File: config.mk
export PLATFORM = asap7
export DESIGN_NAME = npu_act_wr_arbiter
export DESIGN_NICKNAME = d
export VERILOG_FILES = /design/src/rtl/npu_pkg.sv /design/src/rtl/npu_rr_arbiter.sv /design/src/rtl/npu_act_wr_arbiter.sv
export SDC_FILE = /design/constraint.sdc
export NUM_CORES = 1
export LEC_CHECK = 0
export BUFFER_PORTS_ARGS = -buffer_cell BUFx2_ASAP7_75t_R
export CAP_MARGIN = 20
export CORE_AREA = 1 1 34.3 34.5
export CORNER = BC
export CTS_CLUSTER_DIAMETER = 50
export CTS_CLUSTER_SIZE = 28
export DETAILED_ROUTE_END_ITERATION = 10
export DIE_AREA = 0 0 35.3 35.5
export HOLD_SLACK_MARGIN = 15.0
export PLACE_DENSITY = 0.61
export SLEW_MARGIN = 40
export SYNTH_ARGS = -nofsm -noshare
export SYNTH_HDL_FRONTEND = slang
export SYNTH_SLANG_ARGS = --single-unit
File: constraint.sdc
# times in ps, capacitances in fF
create_clock -name clk -period 905 [get_ports clk]
set_clock_uncertainty 20 [all_clocks]
set_input_delay 45.25 -clock clk [delete_from_list [all_inputs] [get_ports clk]]
set_output_delay 45.25 -clock clk [all_outputs]
set_load 10 [all_outputs]
File: src/rtl/npu_pkg.sv
`default_nettype none
// ============================================================================
//  Module      : npu_pkg
//  Description : Shared NPU constants and the activation write arbiter
//                state encoding.
//  Revision    : 1.0 - initial parametrised release
// ============================================================================
package npu_pkg;

  localparam int NPU_ACT_DATA_WIDTH = 16;
  localparam int NPU_NUM_LANES      = 32;
  localparam int NPU_ACT_MEM_DEPTH  = 4096;

  typedef enum logic [1:0] {
    ARB_IDLE   = 2'd0,
    ARB_ACTIVE = 2'd1,
    ARB_STALL  = 2'd2
  } arb_state_e;

endpackage : npu_pkg
`default_nettype wire

File: src/rtl/npu_rr_arbiter.sv
`default_nettype none
// ============================================================================
//  Module      : npu_rr_arbiter
//  Description : Stateless round-robin pick. Finds the first set request at or
//                after ptr_i, wrapping from N-1 back to 0.
//  Revision    : 1.0 - initial parametrised release
// ============================================================================
module npu_rr_arbiter #(
  parameter int N     = 32,
  parameter int IDX_W = (N > 1) ? $clog2(N) : 1
) (
  input  logic [N-1:0]     req_i,
  input  logic [IDX_W-1:0] ptr_i,
  output logic [N-1:0]     grant_o,
  output logic [IDX_W-1:0] grant_idx_o,
  output logic             valid_o
);

  // Rotating a doubled request vector right by ptr puts lane ptr at bit 0,
  // so the lowest set bit is the distance from ptr to the winner.
  logic [N-1:0]   w_rot;
  logic [IDX_W:0] w_off;
  logic [IDX_W:0] w_sum;

  assign w_rot = N'({req_i, req_i} >> ptr_i);

  // Lowest-set-bit search on the rotated vector, then map back to a lane index.
  always_comb begin
    valid_o = 1'b0;
    w_off   = '0;
    for (int k = N - 1; k >= 0; k--) begin
      if (w_rot[k]) begin
        valid_o = 1'b1;
        w_off   = (IDX_W + 1)'(k);
      end
    end
    w_sum = {1'b0, ptr_i} + w_off;
    if (w_sum >= (IDX_W + 1)'(N)) begin
      w_sum = w_sum - (IDX_W + 1)'(N);
    end
    grant_idx_o = w_sum[IDX_W-1:0];
    grant_o     = valid_o ? (N'(1) << grant_idx_o) : '0;
  end

endmodule : npu_rr_arbiter
`default_nettype wire

File: src/rtl/npu_act_wr_arbiter.sv
`default_nettype none
// ============================================================================
//  Module      : npu_act_wr_arbiter
//  Description : Round-robin arbitration of MAC-lane activation writes onto
//                the single activation memory write port, with layer base
//                offset, stall, test-mode suppression, write counter and
//                sticky out-of-range flag.
//  Revision    : 1.0 - initial parametrised release
// ============================================================================
module npu_act_wr_arbiter
  import npu_pkg::*;
#(
  parameter int NUM_LANES   = NPU_NUM_LANES,
  parameter int LANE_ADDR_W = 12,
  parameter int MEM_ADDR_W  = 12,
  parameter int MEM_DEPTH   = NPU_ACT_MEM_DEPTH,
  parameter int DATA_W      = NPU_ACT_DATA_WIDTH,
  parameter int CNT_W       = 16
) (
  input  logic                           clk,
  input  logic                           rst,
  input  logic [NUM_LANES-1:0]           lane_wr_req,
  input  logic [NUM_LANES*LANE_ADDR_W-1:0] lane_wr_addr,
  input  logic [NUM_LANES*DATA_W-1:0]    lane_wr_data,
  output logic [NUM_LANES-1:0]           lane_wr_ack_p,
  input  logic [MEM_ADDR_W-1:0]          base_addr_i,
  input  logic                           stall_i,
  input  logic                           test_mode_i,
  input  logic                           cnt_clr_i,
  output logic                           mem_wr_en_o,
  output logic [MEM_ADDR_W-1:0]          mem_wr_addr_o,
  output logic [DATA_W-1:0]              mem_wr_data_o,
  output logic                           busy_o,
  output logic [CNT_W-1:0]               wr_count_o,
  output logic                           addr_oob_o
);

  localparam int IDX_W = $clog2(NUM_LANES);
  // One extra bit beyond the wider operand keeps the unwrapped sum exact.
  localparam int SUM_W = ((MEM_ADDR_W > LANE_ADDR_W) ? MEM_ADDR_W : LANE_ADDR_W) + 1;

  logic [NUM_LANES-1:0]   ack_q;
  logic                   wr_en_q;
  logic [MEM_ADDR_W-1:0]  addr_q;
  logic [DATA_W-1:0]      data_q;
  logic [IDX_W-1:0]       ptr_q;
  logic [CNT_W-1:0]       cnt_q;
  logic                   oob_q;
  arb_state_e             state_q;

  logic [NUM_LANES-1:0]   w_elig;
  logic [NUM_LANES-1:0]   w_gnt_oh;
  logic [IDX_W-1:0]       w_gnt_idx;
  logic                   w_gnt_vld;
  logic                   w_grant;
  logic [LANE_ADDR_W-1:0] w_lane_addr;
  logic [DATA_W-1:0]      w_lane_data;
  logic [SUM_W-1:0]       w_sum;
  logic                   w_oob;
  logic [IDX_W-1:0]       ptr_d;

  // A lane still holds req during its ack cycle; mask it so it is not re-granted.
  assign w_elig = lane_wr_req & ~ack_q;

  npu_rr_arbiter #(
    .N     (NUM_LANES),
    .IDX_W (IDX_W)
  ) u_rr (
    .req_i       (w_elig),
    .ptr_i       (ptr_q),
    .grant_o     (w_gnt_oh),
    .grant_idx_o (w_gnt_idx),
    .valid_o     (w_gnt_vld)
  );

  assign w_grant     = w_gnt_vld & ~stall_i;
  assign w_lane_addr = lane_wr_addr[int'(w_gnt_idx) * LANE_ADDR_W +: LANE_ADDR_W];
  assign w_lane_data = lane_wr_data[int'(w_gnt_idx) * DATA_W +: DATA_W];
  assign w_sum       = SUM_W'(base_addr_i) + SUM_W'(w_lane_addr);
  assign w_oob       = (w_sum >= SUM_W'(MEM_DEPTH));
  assign ptr_d       = (w_gnt_idx == IDX_W'(NUM_LANES - 1)) ? '0 : w_gnt_idx + 1'b1;

  // Write-port registers and round-robin pointer; addr/data hold when idle.
  always_ff @(posedge clk) begin
    if (rst) begin
      ack_q   <= '0;
      wr_en_q <= 1'b0;
      addr_q  <= '0;
      data_q  <= '0;
      ptr_q   <= '0;
    end else begin
      ack_q   <= w_grant ? w_gnt_oh : '0;
      wr_en_q <= w_grant & ~test_mode_i;
      if (w_grant) begin
        addr_q <= w_sum[MEM_ADDR_W-1:0];
        data_q <= w_lane_data;
        ptr_q  <= ptr_d;
      end
    end
  end

  // Saturating grant counter; a clear beats a same-cycle grant.
  always_ff @(posedge clk) begin
    if (rst || cnt_clr_i) begin
      cnt_q <= '0;
    end else if (w_grant && (cnt_q != '1)) begin
      cnt_q <= cnt_q + 1'b1;
    end
  end

  // Sticky flag for any grant whose unwrapped address runs past the memory.
  always_ff @(posedge clk) begin
    if (rst || cnt_clr_i) begin
      oob_q <= 1'b0;
    end else if (w_grant && w_oob) begin
      oob_q <= 1'b1;
    end
  end

  // Activity FSM: tracks pending work and stall periods for busy reporting.
  always_ff @(posedge clk) begin
    if (rst) begin
      state_q <= ARB_IDLE;
    end else begin
      case (state_q)
        ARB_IDLE: begin
          if (|lane_wr_req) state_q <= ARB_ACTIVE;
        end
        ARB_ACTIVE: begin
          if (stall_i)                            state_q <= ARB_STALL;
          else if (!(|lane_wr_req) && !(|ack_q))  state_q <= ARB_IDLE;
        end
        ARB_STALL: begin
          if (!stall_i) state_q <= ARB_ACTIVE;
        end
        default: state_q <= ARB_IDLE;
      endcase
    end
  end

  assign lane_wr_ack_p = ack_q;
  assign mem_wr_en_o   = wr_en_q;
  assign mem_wr_addr_o = addr_q;
  assign mem_wr_data_o = data_q;
  assign wr_count_o    = cnt_q;
  assign addr_oob_o    = oob_q;
  assign busy_o        = (state_q != ARB_IDLE) | (|lane_wr_req);

endmodule : npu_act_wr_arbiter
`default_nettype wire

### Word level (Yosys, flattened, before mapping)

Cells that the tools add are included.
Widths: inputs -> output; s select.

* multiplexer cells: 71
* bitwise operators: 9
* $add $sub $neg: 5
* equality and inequality tests: 7
* multipliers: 1
* magnitude comparators: 2
* shift-type cells: 4
* reduce and logical (&&, ||, !) cells: 12

Operator list (count)
* $shiftx 512x10->16: 1
* $shiftx 384x10->12: 1
* $mux 5: 34
* $reduce_or 32->1: 2
* $shr 64x5->32: 1
* $and 32x32->32: 1
* $mux 1: 32
* $not 32->32: 1
* $shl 1x5->32 const A: 1
* $add 16x1->16 const B: 1
* $ne 16x16->1 const B: 1
* $add 12x12->13: 1
* $ge 13x13->1 const B: 1
* $mux 2: 4
* $mul 5x2->7 const B: 1
* $add 5x5->6: 1
* $ge 6x6->1 const B: 1
* $pmux 2 s3: 1
* $add 5x1->5 const B: 1
* $eq 5x5->1 const B: 1
* $sub 5x1->5 const B: 1
* $ne 2x2->1 const B: 2
* $not 1->1: 4
* $logic_and 1x1->1: 3
* 11 further kinds: 13

* logic and storage cells: 119
* output and inout port bits: 79
* bits of input ports: 945
* flip-flop bits (word level): 85

### Logic depth before layout (Yosys ltp)

Gate-level depths: netlist of run 1.

* depth after elaboration: 43
* mapped depth: 29
* gate-level depth less buffers: 24

### By module

A second synthesis of run 1 with hierarchy kept.

* cells, all modules: 2727
* area total of the unflattened synthesis: 270.969 µm²

By module, submodules not included
* npu_act_wr_arbiter: area an instance 215.449 µm², cells each 2210, times used 1, seq. area each 24.786 µm²
* npu_rr_arbiter: area an instance 55.521 µm², cells each 517, times used 1, seq. area each 0.000 µm²

### Worst setup path after synthesis of run 1

Ideal clock, no wire load.

* path kind: register to register
* from: reg ptr_q[2]
* to: reg addr_q[10] (netlist: mem_wr_addr_o[10])
* buffers on the path: 4
* period minus slack after synthesis: 658.0 ps
* cell stages (with the launch flop): 27
* required time: 869.6 ps
* arrival: 622.6 ps
* setup slack: 247.0 ps
* setup time: 15.4 ps
* cell sequence: DFFHQNx1 -> BUFx4f -> BUFx2 -> AOI211x1 -> OA33x2 -> OA211x2 -> OA21x2 -> AND2x2 -> OAI21x1 -> AND5x2 -> AOI211x1 -> NOR3x1 -> OA31x2 -> XOR2x2 -> BUFx3 -> BUFx2 -> AO21x1 -> AO211x2 -> OA21x2 -> FAx1 -> INVx1 -> OA31x2 -> AO22x2 -> AND5x1 -> AO211x2 -> OR4x1 -> AND5x2

* word-level cells in the longest chain between the ends: 39
* elaborated cells between the ends (all ways): 73
* classes of those cells: add/sub (3); mul (1); order compare (1); shift (2); mux (65); bitwise (1)

Ends and longest elaborated chain
* from (decl): RTL line npu_act_wr_arbiter.sv:46 `logic [IDX_W-1:0] ptr_q;`
* from (signal assigned): RTL line npu_act_wr_arbiter.sv:97 `ptr_q <= ptr_d;`
* $shr 64x5->32: RTL line npu_rr_arbiter.sv:25 `assign w_rot = N'({req_i, req_i} >> ptr_i);`
* $mux 5 (32 in a row): RTL line npu_rr_arbiter.sv:32 `if (w_rot[k]) begin`
* $add 5x5->6: RTL line npu_rr_arbiter.sv:37 `w_sum = {1'b0, ptr_i} + w_off;`
* $sub 5x1->5 or $ge 6x6->1 (tied branches): RTL line npu_rr_arbiter.sv:39, npu_rr_arbiter.sv:38
* $mux 5: RTL line npu_rr_arbiter.sv:38 `if (w_sum >= (IDX_W + 1)'(N)) begin`
* $mul 5x2->7: RTL line npu_act_wr_arbiter.sv:77 `assign w_lane_addr = lane_wr_addr[int'(w_gnt_idx) * LANE_ADDR_W +: LANE_ADDR_W];`
* $shiftx 384x10->12: RTL line npu_act_wr_arbiter.sv:77
* $add 12x12->13: RTL line npu_act_wr_arbiter.sv:79 `assign w_sum = SUM_W'(base_addr_i) + SUM_W'(w_lane_addr);`
* to (signal assigned): RTL line npu_act_wr_arbiter.sv:95 `addr_q <= w_sum[MEM_ADDR_W-1:0];`
* to (decl): RTL line npu_act_wr_arbiter.sv:44 `logic [MEM_ADDR_W-1:0] addr_q;`

Several ways; a longest one is shown, not always the timed one.
A chain may end at the register's enable or synchronous reset.

### Worst setup path in the final report of run 1

* from: reg ptr_q[0]
* to: reg addr_q[10] (netlist: mem_wr_addr_o[10])

The elaborated chain is that of the path after synthesis.

==> results, run 1 <==
- The detailed router finished its first iteration with 1065 violations.
- The filler cells instantiated in the layout total 5584.
- The top achievable clock speed is 1240 MHz.
- The vias after detailed routing is 31406.
- STA puts the critical path data arrival time at 823 ps.
- During I/O placement, the number of pins put on the boundary was 1024.
- Summing all multi-input logic gate instances after layout gives 221 sq um.
- Synthesis produced a netlist whose cell count is 2639.
- The number of sinks handled by clock tree synthesis is 85.
- In the synthesized netlist the dominant register cell turns out to be DFFHQNx1_ASAP7_75t_R.
- TritonCTS built the clock tree.
- Of the synthesized area, sequential elements account for 0.0904.
- Synthesis produced a netlist with a net count of 3585.
- Across every metal layer, demand over resource in global routing totals 0.124.
- The remaining global-route overflow is 0.
- The flip-flop and latch count after synthesis is 85.
- After synthesis, the mean cell area works out to 0.104 sq um.
- The via count of the first global-routing pass was 28262.
- The highest net fanout along the worst path is 41.
- The number of post-CTS setup repair buffers is 0.
- In the final layout, flip-flops and latches occupy 24.8 sq um.
- The detail route stage leaves a number of antenna-violating nets equal to 0.
- Setup repair after global routing left no endpoint under its margin.
- The post-layout minimum cycle time is 806 ps.
- Hold timing on the final database bottoms out at a slack of 18.1 ps.
- The category of the most critical setup path is reg -> reg.
- For the final routed database, the setup TNS stands at 0 ps.
- The share of the clock period used by the worst path after layout is 0.890.
- The number of buffers inserted for hold repair after clock tree synthesis is 10.
- The number of pins exceeding their max-slew limit in the final report is 0.
- The number of buffers inserted during clock tree synthesis is 9.
- The critical path required time is 922 ps.
- The post-cts sizing count is 0.
- In the final design database the tool counted 4426 nets.
- The number of design rule violations left after detail routing is 0.
- The H-tree depth is 3.
- Summing every instance area after synthesis gives 274 sq um.
- The maximum number of pins on one net before global-route repair is 114.
- The run finished with clean final reports.
- For the pin with the worst max-slew slack, the measured transition is 214 ps.
- 0 antenna diodes ended up in the layout.
- After synthesis, the largest family of logic cells by area is simple AND/OR/NAND/NOR gates.
- For the worst-skew pair, the clock arrives at the later sink with an insertion delay of 45 ps.
- The area growth from synthesis to final layout is 26.7%.
- The longest clock path from root to sink contains 2 buffers.
- The worst setup path is launched from a flop.
- The endpoint class of the critical path is a flop.
- After synthesis, the share of flip-flops with an asynchronous set or reset is 0.
- The first-pass iteration count of the detailed router is 5.
- Routability-driven placement finished with a final weighted congestion of 0.645.
- The cell row count is 123.
- The die covers 1250 sq um.
- The die span in y is 35.5 microns.
- The complex-gate fraction of the synthesized area came to 0.357.
- The share of final-layout standard cells stronger than drive strength 1 is 0.584.
- For this block, the routed nets add up to 13.7 mm of wire.
- Of the total synthesized cell area, the portion taken by AND, OR, NAND and NOR gates is 0.428.
- The total core area is 1100 sq um.
- Detailed placement ended at an HPWL of 11.2 mm.
- The number of hold-slack violations in the final timing report is 0.
- The path class of the lowest-slack min-delay path is in -> reg.
- Clock-pin slew was measured on the worst setup and hold paths at 16 ps.
- The XOR/XNOR share of the synthesized area is 0.0159.
- Measured along the x axis, the die boundary spans 35.3 microns.
- In this run the clock root is driven by a BUFx8_ASAP7_75t_R.
- The first-pass GRT wire length is 18.6 mm.
- The initial core utilization is 0.248.
- The via count normalized by instance count is 8.28.
- The tool flagged a number of max-cap violations equal to 0.
- The number of warnings reported in the yosys synthesis log is 1.
- The adder-cell share of the synthesized area is 0.00409.
- Input and output buffers added on the ports amount to 1023.
- The number of unique standard cell types used by synthesis is 46.
- Dividing the detail-routed wire length by the instance count gives 3.60 microns.
- Setup violations remaining at the end of the flow were counted as 0.
- The worst relative slew slack is 0.331.
-- cells in the mapped netlist (2+ instances only) --
master | count | share of area
BUFx6f_ASAP7_75t_R | 10 | 0.0053
AND2x2_ASAP7_75t_R | 440 | 0.14
AO221x1_ASAP7_75t_R | 121 | 0.064
OR4x1_ASAP7_75t_R | 23 | 0.0086
AO211x2_ASAP7_75t_R | 10 | 0.0085
AND5x1_ASAP7_75t_R | 18 | 0.0077
AND5x2_ASAP7_75t_R | 2 | 0.0021
AND3x1_ASAP7_75t_R | 147 | 0.047
OR2x2_ASAP7_75t_R | 26 | 0.0083
AND4x1_ASAP7_75t_R | 57 | 0.021
BUFx3_ASAP7_75t_R | 18 | 0.0057
NOR3x1_ASAP7_75t_R | 21 | 0.012
OA31x2_ASAP7_75t_R | 6 | 0.0048
AOI22x1_ASAP7_75t_R | 2 | 0.0011
DFFHQNx1_ASAP7_75t_R | 85 | 0.090
NOR2x1_ASAP7_75t_R | 16 | 0.0051
OA22x2_ASAP7_75t_R | 2 | 0.0011
AO32x1_ASAP7_75t_R | 2 | 0.00085
NAND3x1_ASAP7_75t_R | 28 | 0.016
OR3x1_ASAP7_75t_R | 326 | 0.10
AOI21x1_ASAP7_75t_R | 21 | 0.0089
INVx1_ASAP7_75t_R | 175 | 0.028
AOI211x1_ASAP7_75t_R | 34 | 0.022
AO21x1_ASAP7_75t_R | 193 | 0.062
OA21x2_ASAP7_75t_R | 36 | 0.013
XOR2x2_ASAP7_75t_R | 9 | 0.0053
BUFx4f_ASAP7_75t_R | 6 | 0.0026
AO31x2_ASAP7_75t_R | 5 | 0.0043
OA33x2_ASAP7_75t_R | 43 | 0.023
OA211x2_ASAP7_75t_R | 311 | 0.13
XNOR2x2_ASAP7_75t_R | 16 | 0.0094
NAND2x1_ASAP7_75t_R | 144 | 0.046
OR5x1_ASAP7_75t_R | 18 | 0.0077
BUFx2_ASAP7_75t_R | 225 | 0.060
OAI21x1_ASAP7_75t_R | 22 | 0.0094
AO22x2_ASAP7_75t_R | 3 | 0.0016
BUFx12f_ASAP7_75t_R | 3 | 0.0029
MAJx2_ASAP7_75t_R | 7 | 0.0034
-- kinds of logic (layout without fill, tap and decap cells) --
group,count (synthesis),after routing
compound gates,811,811
xor+xnor,27,27
fa+ha+maj,8,8
buf+inv,438,1284
flops,85,85
simple gates,1270,1270
-- placed cells by master, fill, tap and decap left out, drive strengths merged, types with 5 or more instances in the layout --
cell,instances
OA21,36
AO211,10
OR5,18
AO21,193
OR3,326
AO31,5
OR4,23
AOI21,21
XOR2,10
BUF,1101
NOR3,21
DFFHQN,85
AND2,441
NAND3,28
INV,180
AND4,58
AND3,148
OR2,26
OA211,311
MAJ,7
NAND2,145
OA33,43
NOR2,16
AO221,121
AND5,20
OA31,6
XNOR2,17
AOI211,34
OAI21,22
-- critical path: stages (launching register included) --
cell,delay (ps)
DFFHQNx2_ASAP7_75t_R,68
BUFx3_ASAP7_75t_R,41
AND3x1_ASAP7_75t_R,31
AOI211x1_ASAP7_75t_R,18
OR3x1_ASAP7_75t_R,25
OA211x2_ASAP7_75t_R,30
OR3x1_ASAP7_75t_R,23
AND5x1_ASAP7_75t_R,19
OA211x2_ASAP7_75t_R,26
AO21x1_ASAP7_75t_R,19
AO211x2_ASAP7_75t_R,24
NAND2x2_ASAP7_75t_R,33
XNOR2x2_ASAP7_75t_R,70
NAND2x1_ASAP7_75t_R,46
OA211x2_ASAP7_75t_R,28
AO21x1_ASAP7_75t_R,15
AO211x2_ASAP7_75t_R,23
OA21x2_ASAP7_75t_R,18
FAx1_ASAP7_75t_R,18
INVx1_ASAP7_75t_R,17
OA31x2_ASAP7_75t_R,27
AO22x2_ASAP7_75t_R,22
AND5x1_ASAP7_75t_R,31
AO211x2_ASAP7_75t_R,24
OR4x1_ASAP7_75t_R,16
AND5x2_ASAP7_75t_R,26
-- per-layer routing --
layer,up-vias,wire length (microns),track usage
M5,18,1140,0.0610
M2,16234,4300,0.241
M6,10,42,0.00358
M1,11524,-,-
M3,2951,6110,0.239
M7,-,0,0
M4,669,2060,0.0662
-- registers in the layout, indices dropped and copies added, names as in the netlist --
register	cells
addr_oob_o	1
wr_count_o	16
mem_wr_addr_o	12
ptr_q	5
lane_wr_ack_p	32
mem_wr_data_o	16
state_q	2
mem_wr_en_o	1
-- final timing paths --
path	from	endpoint	slack, ps	cells past startpoint
setup reg to reg	ptr_q[0]$_SDFFE_PP0P_	mem_wr_addr_o[10]$_SDFFE_PP0P_	99	25
setup / recovery	ptr_q[0]$_SDFFE_PP0P_	mem_wr_addr_o[10]$_SDFFE_PP0P_	99	25
hold reg to reg	wr_count_o[8]$_SDFFE_PP0P_	wr_count_o[8]$_SDFFE_PP0P_	30	2
hold / removal	rst	ptr_q[3]$_SDFFE_PP0P_	18	3
-- cell type report --
class                           count  share of cell area
Multi-Input combinational cell   2116               0.636
Timing Repair Buffer             1092               0.236
Sequential cell                    85              0.0714
Tap cell                          308              0.0259
Inverter                          176              0.0223
Clock buffer                        9             0.00453
Clock inverter                      7             0.00399
-- stage by stage --
stage	util	cells	area, sq um	worst slack [ps]
3_3_place_gp	0.309	3759	342	116
4_1_cts	0.313	3790	346	111
3_5_place_dp	0.310	3764	343	111
2_1_floorplan	-	2639	274	247
5_1_grt	0.314	3793	347	77.7
6_report	0.314	3793	347	99.3
Power of run 1 is left out: the tool's default activity adds up to more than one toggle a clock period on the data nets, which glitch-free logic cannot reach.
==> run 2, diff against run 1 <==
--- a/config.mk
+++ b/config.mk
@@ -7,12 +7,12 @@
 export LEC_CHECK = 0
 export BUFFER_PORTS_ARGS = -buffer_cell BUFx2_ASAP7_75t_R
 export CAP_MARGIN = 20
-export CORE_AREA = 1 1 34.3 34.5
+export CORE_AREA = 0.8 0.8 34.3 34.5
 export CORNER = BC
 export CTS_CLUSTER_DIAMETER = 50
 export CTS_CLUSTER_SIZE = 28
 export DETAILED_ROUTE_END_ITERATION = 10
-export DIE_AREA = 0 0 35.3 35.5
+export DIE_AREA = 0 0 35.1 35.3
 export HOLD_SLACK_MARGIN = 15.0
 export PLACE_DENSITY = 0.61
 export SLEW_MARGIN = 40
==> constraint.sdc (replaced) <==
# times in ps, capacitances in fF
create_clock -name clk -period 905 [get_ports clk]
set_clock_uncertainty 20 [all_clocks]
set_input_delay 45.25 -clock clk [delete_from_list [all_inputs] [get_ports clk]]
set_output_delay 45.25 -clock clk [all_outputs]
set_load 0.5 [all_outputs]
==> run 2 against run 1 <==
  * Final cell count is essentially flat
  * Sequential share of layout area about the same
  * Via count is 0.14% higher
  * Critical path depth shrank 4
  * Global-route usage down 0.15 points
  * Worst hold slack improved by 1.7 ps
  * Critical endpoint is now mem_wr_data_o[14]$_SDFFE_PP0P_
==> results, run 2 (synthesized netlist as in run 1, its figures left out) <==
- The register-to-register setup slack is 90 ps (was 99 ps).
- The boundary pin count is 1024 (unchanged).
- The worst relative slew slack was 0.459 (was 0.331).
- The setup-violating endpoint count in the final report is 0 (unchanged).
- The clock input transition at the sequential cells of the worst setup and hold paths is 16 ps (about the same).
- The most common library cell in the layout ignoring fill and taps is BUFx2_ASAP7_75t_R (unchanged).
- The weighted congestion at the end of routability-driven global placement is 0.652 (was 0.645).
- The number of design rule violations left after detail routing is 0 (unchanged).
- The worst flop-to-flop path endpoint is mem_wr_data_o[14]$_SDFFE_PP0P_ (was mem_wr_addr_o[10]$_SDFFE_PP0P_).
- The vias after detailed routing is 31449 (was 31406).
- The maximum number of buffers from clock root to sink was 2 (unchanged).
- The number of sinks handled by clock tree synthesis was 85 (unchanged).
- The die span in y is 35.3 microns (was 35.5 microns).
- The type of origin of the critical path is a flop (unchanged).
- The via count of the first global-routing pass is 28388 (was 28262).
- The first-pass iteration count of the detailed router was 5 (unchanged).
- The number of buffers inserted during clock tree synthesis came to 9 (unchanged).
- The root cell of the clock tree is BUFx8_ASAP7_75t_R (unchanged).
- The number of inserted filler cells in the final layout is 5631 (was 5584).
- The cell row count was 124 (was 123).
- The top achievable clock speed is 1230 MHz (was 1240 MHz).
- The reported max-cap violation count is 0 (unchanged).
- The critical path required time was 929 ps (was 922 ps).
- The endpoint class of the critical path is a flop (unchanged).
- The routed wire length per instance is 3.53 microns (was 3.60 microns).
- The via count normalized by instance count is 8.28 (about the same).
- The post-layout minimum cycle time is 815 ps (was 806 ps).
- The TritonCTS clock tree is built (unchanged).
- The setup TNS after final layout is 0 ps (unchanged).
- The H-tree depth came to 3 (unchanged).
- The total die area is 1240 sq um (was 1250 sq um).
- The antenna diode instance count is 0 (unchanged).
- The remaining global-route overflow is 0 (unchanged).
- The post-cts sizing count came to 0 (unchanged).
- The initial core utilization came to 0.245 (was 0.248).
- The share of final-layout standard cells stronger than drive strength 1 is 0.584 (unchanged).
- Setup repair after global routing missed its margin: no (unchanged).
- The number of hold-slack violations in the final timing report is 0 (unchanged).
- The number of cells on the worst reg-to-reg path is 21 (was 25).
- Result of the run: finished, final reports clean (unchanged).
- The number of stages on the worst hold path came to 4 (was 3).
- The number of nets in the layout is 4426 (unchanged).
- The path class of the lowest-slack min-delay path is in -> reg (unchanged).
- The critical hold path startpoint is stall_i (was rst).
- The category of the most critical setup path is reg -> reg (unchanged).
- The area growth from synthesis to final layout was 27.2% (was 26.7%).
- The number of DRC markers after the initial detailed-route iteration was 1063 (was 1065).
- The flip-flop count of the largest register, all copies and words added is 32 (unchanged).
- The worst endpoint data arrival time is 839 ps (was 823 ps).
- The total core area is 1120 sq um (was 1100 sq um).
- The global routing usage summed across all routing layers was 0.122 (was 0.124).
- The horizontal extent of the die is 35.1 microns (was 35.3 microns).
- The detailed placer's ending HPWL is 11.0 mm (was 11.2 mm).
- The maximum number of pins on one net before global-route repair is 123 (was 114).
- The highest net fanout along the worst path was 82 (was 41).
- The startpoint of the most critical register-to-register path is ptr_q[0]$_SDFFE_PP0P_ (unchanged).
- The count of antenna-violating nets left after detailed routing was 0 (unchanged).
- The total wire length is 13.4 mm (was 13.7 mm).
- The number of pins exceeding their max-slew limit in the final report is 0 (unchanged).
- The share of the clock period used by the worst path after layout is 0.901 (was 0.890).
- The later-pin clock latency in the skew report is 45 ps (about the same).
- Leading cell types in the layout, fill and taps excluded: BUFx2_ASAP7_75t_R, AND2x2_ASAP7_75t_R, OR3x1_ASAP7_75t_R (unchanged).
- The first-pass GRT wire length is 18.1 mm (was 18.6 mm).
- The transition time at the pin with the least slew margin is 173 ps (was 214 ps).
- The number of buffers inserted by port buffering was 1023 (unchanged).
- The terminating pin of the worst hold path was state_q[0]$_SDFFE_PP0P_ (was ptr_q[3]$_SDFFE_PP0P_).
[run 2: cell types whose count changed in the layout (fill, tap and decap cells not counted), sizes merged]
cell	delta
INV	-1
BUF	+1
[run 2: layout make-up]
cell class | instances | area [sq um] | share of cell area
well taps | 311 | 9.07 | 0.0260
multi-input cells | 2116 | 221 | 0.633
repair buffers | 1092 | 83.2 | 0.239
flip-flops and latches | 85 | 24.8 | 0.0711
clock inverters | 6 | 1.28 | 0.00368
inverters | 176 | 7.76 | 0.0222
clock buffers | 10 | 1.69 | 0.00485
[run 2: what timing repair did]
action                    4_1_cts  5_1_grt
setup buffers                   0        0
hold buffers                   10        1
hold endpoints to repair        5        1
[run 2: worst max-delay path by stage]
| stage | to | slack [ps] | from | cells after the start |
|---|---|---|---|---|
| 2_1_floorplan | mem_wr_addr_o[10]$_SDFFE_PP0P_ | 247 | ptr_q[2]$_SDFFE_PP0P_ | 26 |
| 3_3_place_gp | addr_oob_o$_SDFFE_PP0P_ | 116 | ptr_q[0]$_SDFFE_PP0P_ | 23 |
| 6_report | mem_wr_data_o[14]$_SDFFE_PP0P_ | 90 | ptr_q[0]$_SDFFE_PP0P_ | 21 |
| 3_5_place_dp | addr_oob_o$_SDFFE_PP0P_ | 111 | ptr_q[0]$_SDFFE_PP0P_ | 23 |
| 4_1_cts | mem_wr_addr_o[10]$_SDFFE_PP0P_ | 116 | ptr_q[0]$_SDFFE_PP0P_ | 26 |
| 5_1_grt | mem_wr_data_o[14]$_SDFFE_PP0P_ | 61 | ptr_q[0]$_SDFFE_PP0P_ | 21 |
[run 2: through the flow]
| stage | std cells | utilization | setup slack, ps | hold slack [ps] | cell area [sq um] |
|---|---|---|---|---|---|
| finish | 3796 | 0.311 | 89.5 | 19.8 | 349 |
| global route | 3796 | 0.311 | 61.2 | 17.3 | 349 |
| CTS | 3789 | 0.309 | 116 | 15.6 | 347 |
| detailed placement | 3763 | 0.306 | 111 | 25.4 | 343 |
| global placement | 3759 | 0.305 | 116 | 24.4 | 342 |
| floorplan | 2639 | - | 247 | 21.1 | 274 |
[run 2: metal layers]
metal | up-vias | wire, microns | GRT usage
M1 | 11524 | - | -
M5 | 14 | 913 | 0.0463
M4 | 713 | 1990 | 0.0605
M7 | - | 3 | 0
M6 | 6 | 6 | 0.000203
M2 | 16025 | 4200 | 0.239
M3 | 3167 | 6280 | 0.250
[run 2: critical path, stage by stage, from the launching register on]
cell	delay [ps]
DFFHQNx2_ASAP7_75t_R	87
INVx4_ASAP7_75t_R	48
AOI211x1_ASAP7_75t_R	33
OA33x2_ASAP7_75t_R	34
OA211x2_ASAP7_75t_R	30
OA21x2_ASAP7_75t_R	24
AND2x2_ASAP7_75t_R	19
OAI21x1_ASAP7_75t_R	9
AND5x2_ASAP7_75t_R	32
AO211x2_ASAP7_75t_R	28
AND2x2_ASAP7_75t_R	45
XNOR2x2_ASAP7_75t_R	65
BUFx6f_ASAP7_75t_R	32
BUFx6f_ASAP7_75t_R	33
BUFx16f_ASAP7_75t_R	29
AND2x2_ASAP7_75t_R	30
AO21x1_ASAP7_75t_R	16
OA211x2_ASAP7_75t_R	25
OR3x1_ASAP7_75t_R	22
AND3x1_ASAP7_75t_R	17
OR3x1_ASAP7_75t_R	22
OA211x2_ASAP7_75t_R	26
Power of run 2 is left out for the same reason.
==> run 3, diff against run 2 <==
--- a/config.mk
+++ b/config.mk
@@ -5,16 +5,15 @@
 export SDC_FILE = /design/constraint.sdc
 export NUM_CORES = 1
 export LEC_CHECK = 0
-export BUFFER_PORTS_ARGS = -buffer_cell BUFx2_ASAP7_75t_R
+export BUFFER_PORTS_ARGS = -buffer_cell BUFx4_ASAP7_75t_R
 export CAP_MARGIN = 20
-export CORE_AREA = 0.8 0.8 34.3 34.5
+export CORE_AREA = 1 1 33.6 33.8
 export CORNER = BC
 export CTS_CLUSTER_DIAMETER = 50
 export CTS_CLUSTER_SIZE = 28
 export DETAILED_ROUTE_END_ITERATION = 10
-export DIE_AREA = 0 0 35.1 35.3
+export DIE_AREA = 0 0 34.6 34.8
 export HOLD_SLACK_MARGIN = 15.0
-export PLACE_DENSITY = 0.61
 export SLEW_MARGIN = 40
 export SYNTH_ARGS = -nofsm -noshare
 export SYNTH_HDL_FRONTEND = slang
==> run 3 against run 2 <==
  * Count of clock-buffer cells in the layout rose by 1
  * Via count fell by 0.22%
  * Final area rose by 8.7%
  * Wire length rose by 7.0%
  * Sequential cell count did not move
  * Critical path depth rose by 3
  * Die area fell by 2.8%
  * Final cell count fell by 0.18%
  * Maximum frequency fell by 3.8%
  * Register-to-register slack got worse by 32 ps
  * Global-route usage rose by 1.2 points
  * Critical path type unchanged
  * Critical endpoint is now mem_wr_addr_o[11]$_SDFFE_PP0P_
  * Largest cell class unchanged
==> results, run 3 (synthesized netlist as in run 1, its figures left out) <==
- The via count normalized by instance count was 8.28 (about the same).
- The multi-input combinational cell area was 221 sq um (unchanged).
- The die span in y is 34.8 microns (was 35.3 microns).
- The share of the clock period used by the worst path after layout was 0.937 (was 0.901).
- The via count of the first global-routing pass came to 27956 (was 28388).
- The reported max-cap violation count is 0 (unchanged).
- The M2 layer wirelength in the final routing is 4.69 mm (was 4.20 mm).
- The total core area is 1060 sq um (was 1120 sq um).
- The final worst setup slack came to 57.3 ps (was 89.5 ps).
- Leading cell types in the layout, fill and taps excluded: BUFx4_ASAP7_75t_R, AND2x2_ASAP7_75t_R, OR3x1_ASAP7_75t_R (was BUFx2_ASAP7_75t_R, AND2x2_ASAP7_75t_R, OR3x1_ASAP7_75t_R).
- The startpoint of the most critical register-to-register path was ptr_q[0]$_SDFFE_PP0P_ (unchanged).
- The number of pins exceeding their max-slew limit in the final report was 0 (unchanged).
- The total die area is 1200 sq um (was 1240 sq um).
- The remaining global-route overflow was 0 (unchanged).
- The routed wire length per instance was 3.78 microns (was 3.53 microns).
- The first-pass GRT wire length came to 19.3 mm (was 18.1 mm).
- The antenna diode instance count is 0 (unchanged).
- The post-layout minimum cycle time came to 848 ps (was 815 ps).
- The post-cts sizing count is 0 (unchanged).
- The maximum number of buffers from clock root to sink is 2 (unchanged).
- The transition time at the pin with the least slew margin was 182 ps (was 173 ps).
- The setup TNS after final layout is 0 ps (unchanged).
- The category of the most critical setup path is reg -> reg (unchanged).
- The length of routed M4 wiring came to 2.04 mm (was 1.99 mm).
- The flip-flop count of the largest register, all copies and words added came to 32 (unchanged).
- The top achievable clock speed was 1180 MHz (was 1230 MHz).
- The share of final-layout standard cells stronger than drive strength 1 is 0.583 (was 0.584).
- The highest routed metal layer is M7 (unchanged).
- The H-tree depth is 3 (unchanged).
- The weighted congestion at the end of routability-driven global placement was 0.640 (was 0.652).
- The critical path's slowest cell is DFFHQNx2_ASAP7_75t_R (unchanged).
- The setup-violating endpoint count in the final report is 0 (unchanged).
- The first-pass iteration count of the detailed router came to 6 (was 5).
- The number of buffers inserted by port buffering is 1023 (unchanged).
- The number of inserted filler cells in the final layout is 5517 (was 5631).
- The boundary pin count was 1024 (unchanged).
- The most common library cell in the layout ignoring fill and taps is BUFx4_ASAP7_75t_R (was BUFx2_ASAP7_75t_R).
- The area growth from synthesis to final layout was 38.2% (was 27.2%).
- The cell row count is 121 (was 124).
- The global routing usage summed across all routing layers is 0.135 (was 0.122).
- Setup repair after global routing missed its margin: no (unchanged).
- The type of origin of the critical path was a flop (unchanged).
- The total wire length was 14.3 mm (was 13.4 mm).
- Critical Path, Cell by Cell: BUFx6f > AND3x1 > AOI211x1 > OA33x2 > OA211x2 > OA21x2 > AND2x2 > OAI21x1 > AND5x2 > AO211x2 > AND2x2 > XNOR2x2 > BUFx6f > BUFx3 > AND2x2 > OR3x1 > OA211x2 > OR3x1 > OA211x2 > OR2x2 > XOR2x2 > NAND2x1 > AOI211x1 > AO221x1 (was INVx4 > AOI211x1 > OA33x2 > OA211x2 > OA21x2 > AND2x2 > OAI21x1 > AND5x2 > AO211x2 > AND2x2 > XNOR2x2 > BUFx6f > BUFx6f > BUFx16f > AND2x2 > AO21x1 > OA211x2 > OR3x1 > AND3x1 > OR3x1 > OA211x2).
- The horizontal extent of the die is 34.6 microns (was 35.1 microns).
- The highest net fanout along the worst path was 52 (was 82).
- Result of the run: finished, final reports clean (unchanged).
- The detailed placer's ending HPWL came to 11.9 mm (was 11.0 mm).
- The root cell of the clock tree is BUFx8_ASAP7_75t_R (unchanged).
- The number of buffers inserted during clock tree synthesis is 9 (unchanged).
- The critical path required time is 923 ps (was 929 ps).
- The worst relative slew slack is 0.433 (was 0.459).
- The number of sinks handled by clock tree synthesis came to 85 (unchanged).
- The worst setup timing slack at the placement stage was 89.5 ps (was 111 ps).
- The number of buffers inserted for hold repair after clock tree synthesis is 12 (was 10).
- The later-pin clock latency in the skew report is 47 ps (was 45 ps).
- The worst endpoint data arrival time was 865 ps (was 839 ps).
- The number of design rule violations left after detail routing came to 0 (unchanged).
- The number of post-CTS setup repair buffers is 0 (unchanged).
- The path class of the lowest-slack min-delay path was in -> reg (unchanged).
- The initial core utilization is 0.258 (was 0.245).
- The TritonCTS clock tree is built (unchanged).
- The register area is 24.8 sq um (unchanged).
- The endpoint class of the critical path is a flop (unchanged).
- The number of nets in the layout was 4427 (was 4426).
- The count of antenna-violating nets left after detailed routing was 0 (unchanged).
- The vias after detailed routing came to 31381 (was 31449).
- The number of DRC markers after the initial detailed-route iteration is 1133 (was 1063).
- The M3 wire length came to 6.34 mm (was 6.28 mm).
- The delay contributed by the slowest stage of the critical path is 79 ps (was 87 ps).
- The cell type group with the largest total delay on the critical path is compound AO/OA/AOI/OAI gates (unchanged).
- The count of buffering cells on the critical path with inverters included came to 3 (was 4).
- The number of hold-slack violations in the final timing report is 0 (unchanged).
- The maximum number of pins on one net before global-route repair came to 116 (was 123).
- The critical hold path startpoint is test_mode_i (was stall_i).
- The clock input transition at the sequential cells of the worst setup and hold paths is 19 ps (was 16 ps).
- The first element of the critical path is ptr_q[0]$_SDFFE_PP0P_ (unchanged).
## run 3: cell types whose count changed in the layout (fill, tap and decap cells not counted), sizes merged
cell / delta
BUF: +2
INV: -1
## run 3: worst register-to-register path: stages (launching register included)
cell and delay, ps:
DFFHQNx2_ASAP7_75t_R 79, BUFx6f_ASAP7_75t_R 38, AND3x1_ASAP7_75t_R 40, AOI211x1_ASAP7_75t_R 16, OA33x2_ASAP7_75t_R 33, OA211x2_ASAP7_75t_R 31
OA21x2_ASAP7_75t_R 25, AND2x2_ASAP7_75t_R 19, OAI21x1_ASAP7_75t_R 9, AND5x2_ASAP7_75t_R 31, AO211x2_ASAP7_75t_R 28, AND2x2_ASAP7_75t_R 48
XNOR2x2_ASAP7_75t_R 71, BUFx6f_ASAP7_75t_R 47, BUFx3_ASAP7_75t_R 105, AND2x2_ASAP7_75t_R 23, OR3x1_ASAP7_75t_R 19, OA211x2_ASAP7_75t_R 26
OR3x1_ASAP7_75t_R 22, OA211x2_ASAP7_75t_R 28, OR2x2_ASAP7_75t_R 20, XOR2x2_ASAP7_75t_R 28, NAND2x1_ASAP7_75t_R 8, AOI211x1_ASAP7_75t_R 10
AO221x1_ASAP7_75t_R 16
## run 3: routing by layer
layer  vias to the layer above  global-route usage
M1                       11525                   -
M2                       16318               0.271
M3                        2878               0.252
M4                         646              0.0702
M5                           8              0.0707
M6                           6            0.000870
M7                           -             0.00187
## run 3: through the flow
| stage | hold WS (ps) | utilization | cells | area, sq um |
|---|---|---|---|---|
| 6_report | 21.9 | 0.356 | 3789 | 379 |
| 5_1_grt | 21.2 | 0.356 | 3789 | 379 |
| 4_1_cts | 19.2 | 0.354 | 3783 | 377 |
| 3_5_place_dp | 24.6 | 0.350 | 3755 | 373 |
| 3_3_place_gp | 24.4 | 0.349 | 3748 | 371 |
| 2_1_floorplan | 21.1 | - | 2639 | 274 |
## run 3: worst paths after layout
path | depth (start not counted) | to | slack, ps
setup / recovery | 24 | mem_wr_addr_o[11]$_SDFFE_PP0P_ | 57
hold / removal | 5 | mem_wr_en_o$_SDFF_PP0_ | 22
setup reg to reg | 24 | mem_wr_addr_o[11]$_SDFFE_PP0P_ | 57
hold reg to reg | 2 | wr_count_o[12]$_SDFFE_PP0P_ | 29
## run 3: layout make-up
| type | instances | share of cell area |
|---|---|---|
| Inverter | 176 | 0.0204 |
| Multi-Input combinational cell | 2116 | 0.583 |
| Timing Repair Buffer | 1093 | 0.298 |
| Clock buffer | 11 | 0.00646 |
| Sequential cell | 85 | 0.0654 |
| Tap cell | 303 | 0.0233 |
| Clock inverter | 5 | 0.00323 |
Power of run 3 is left out for the same reason.
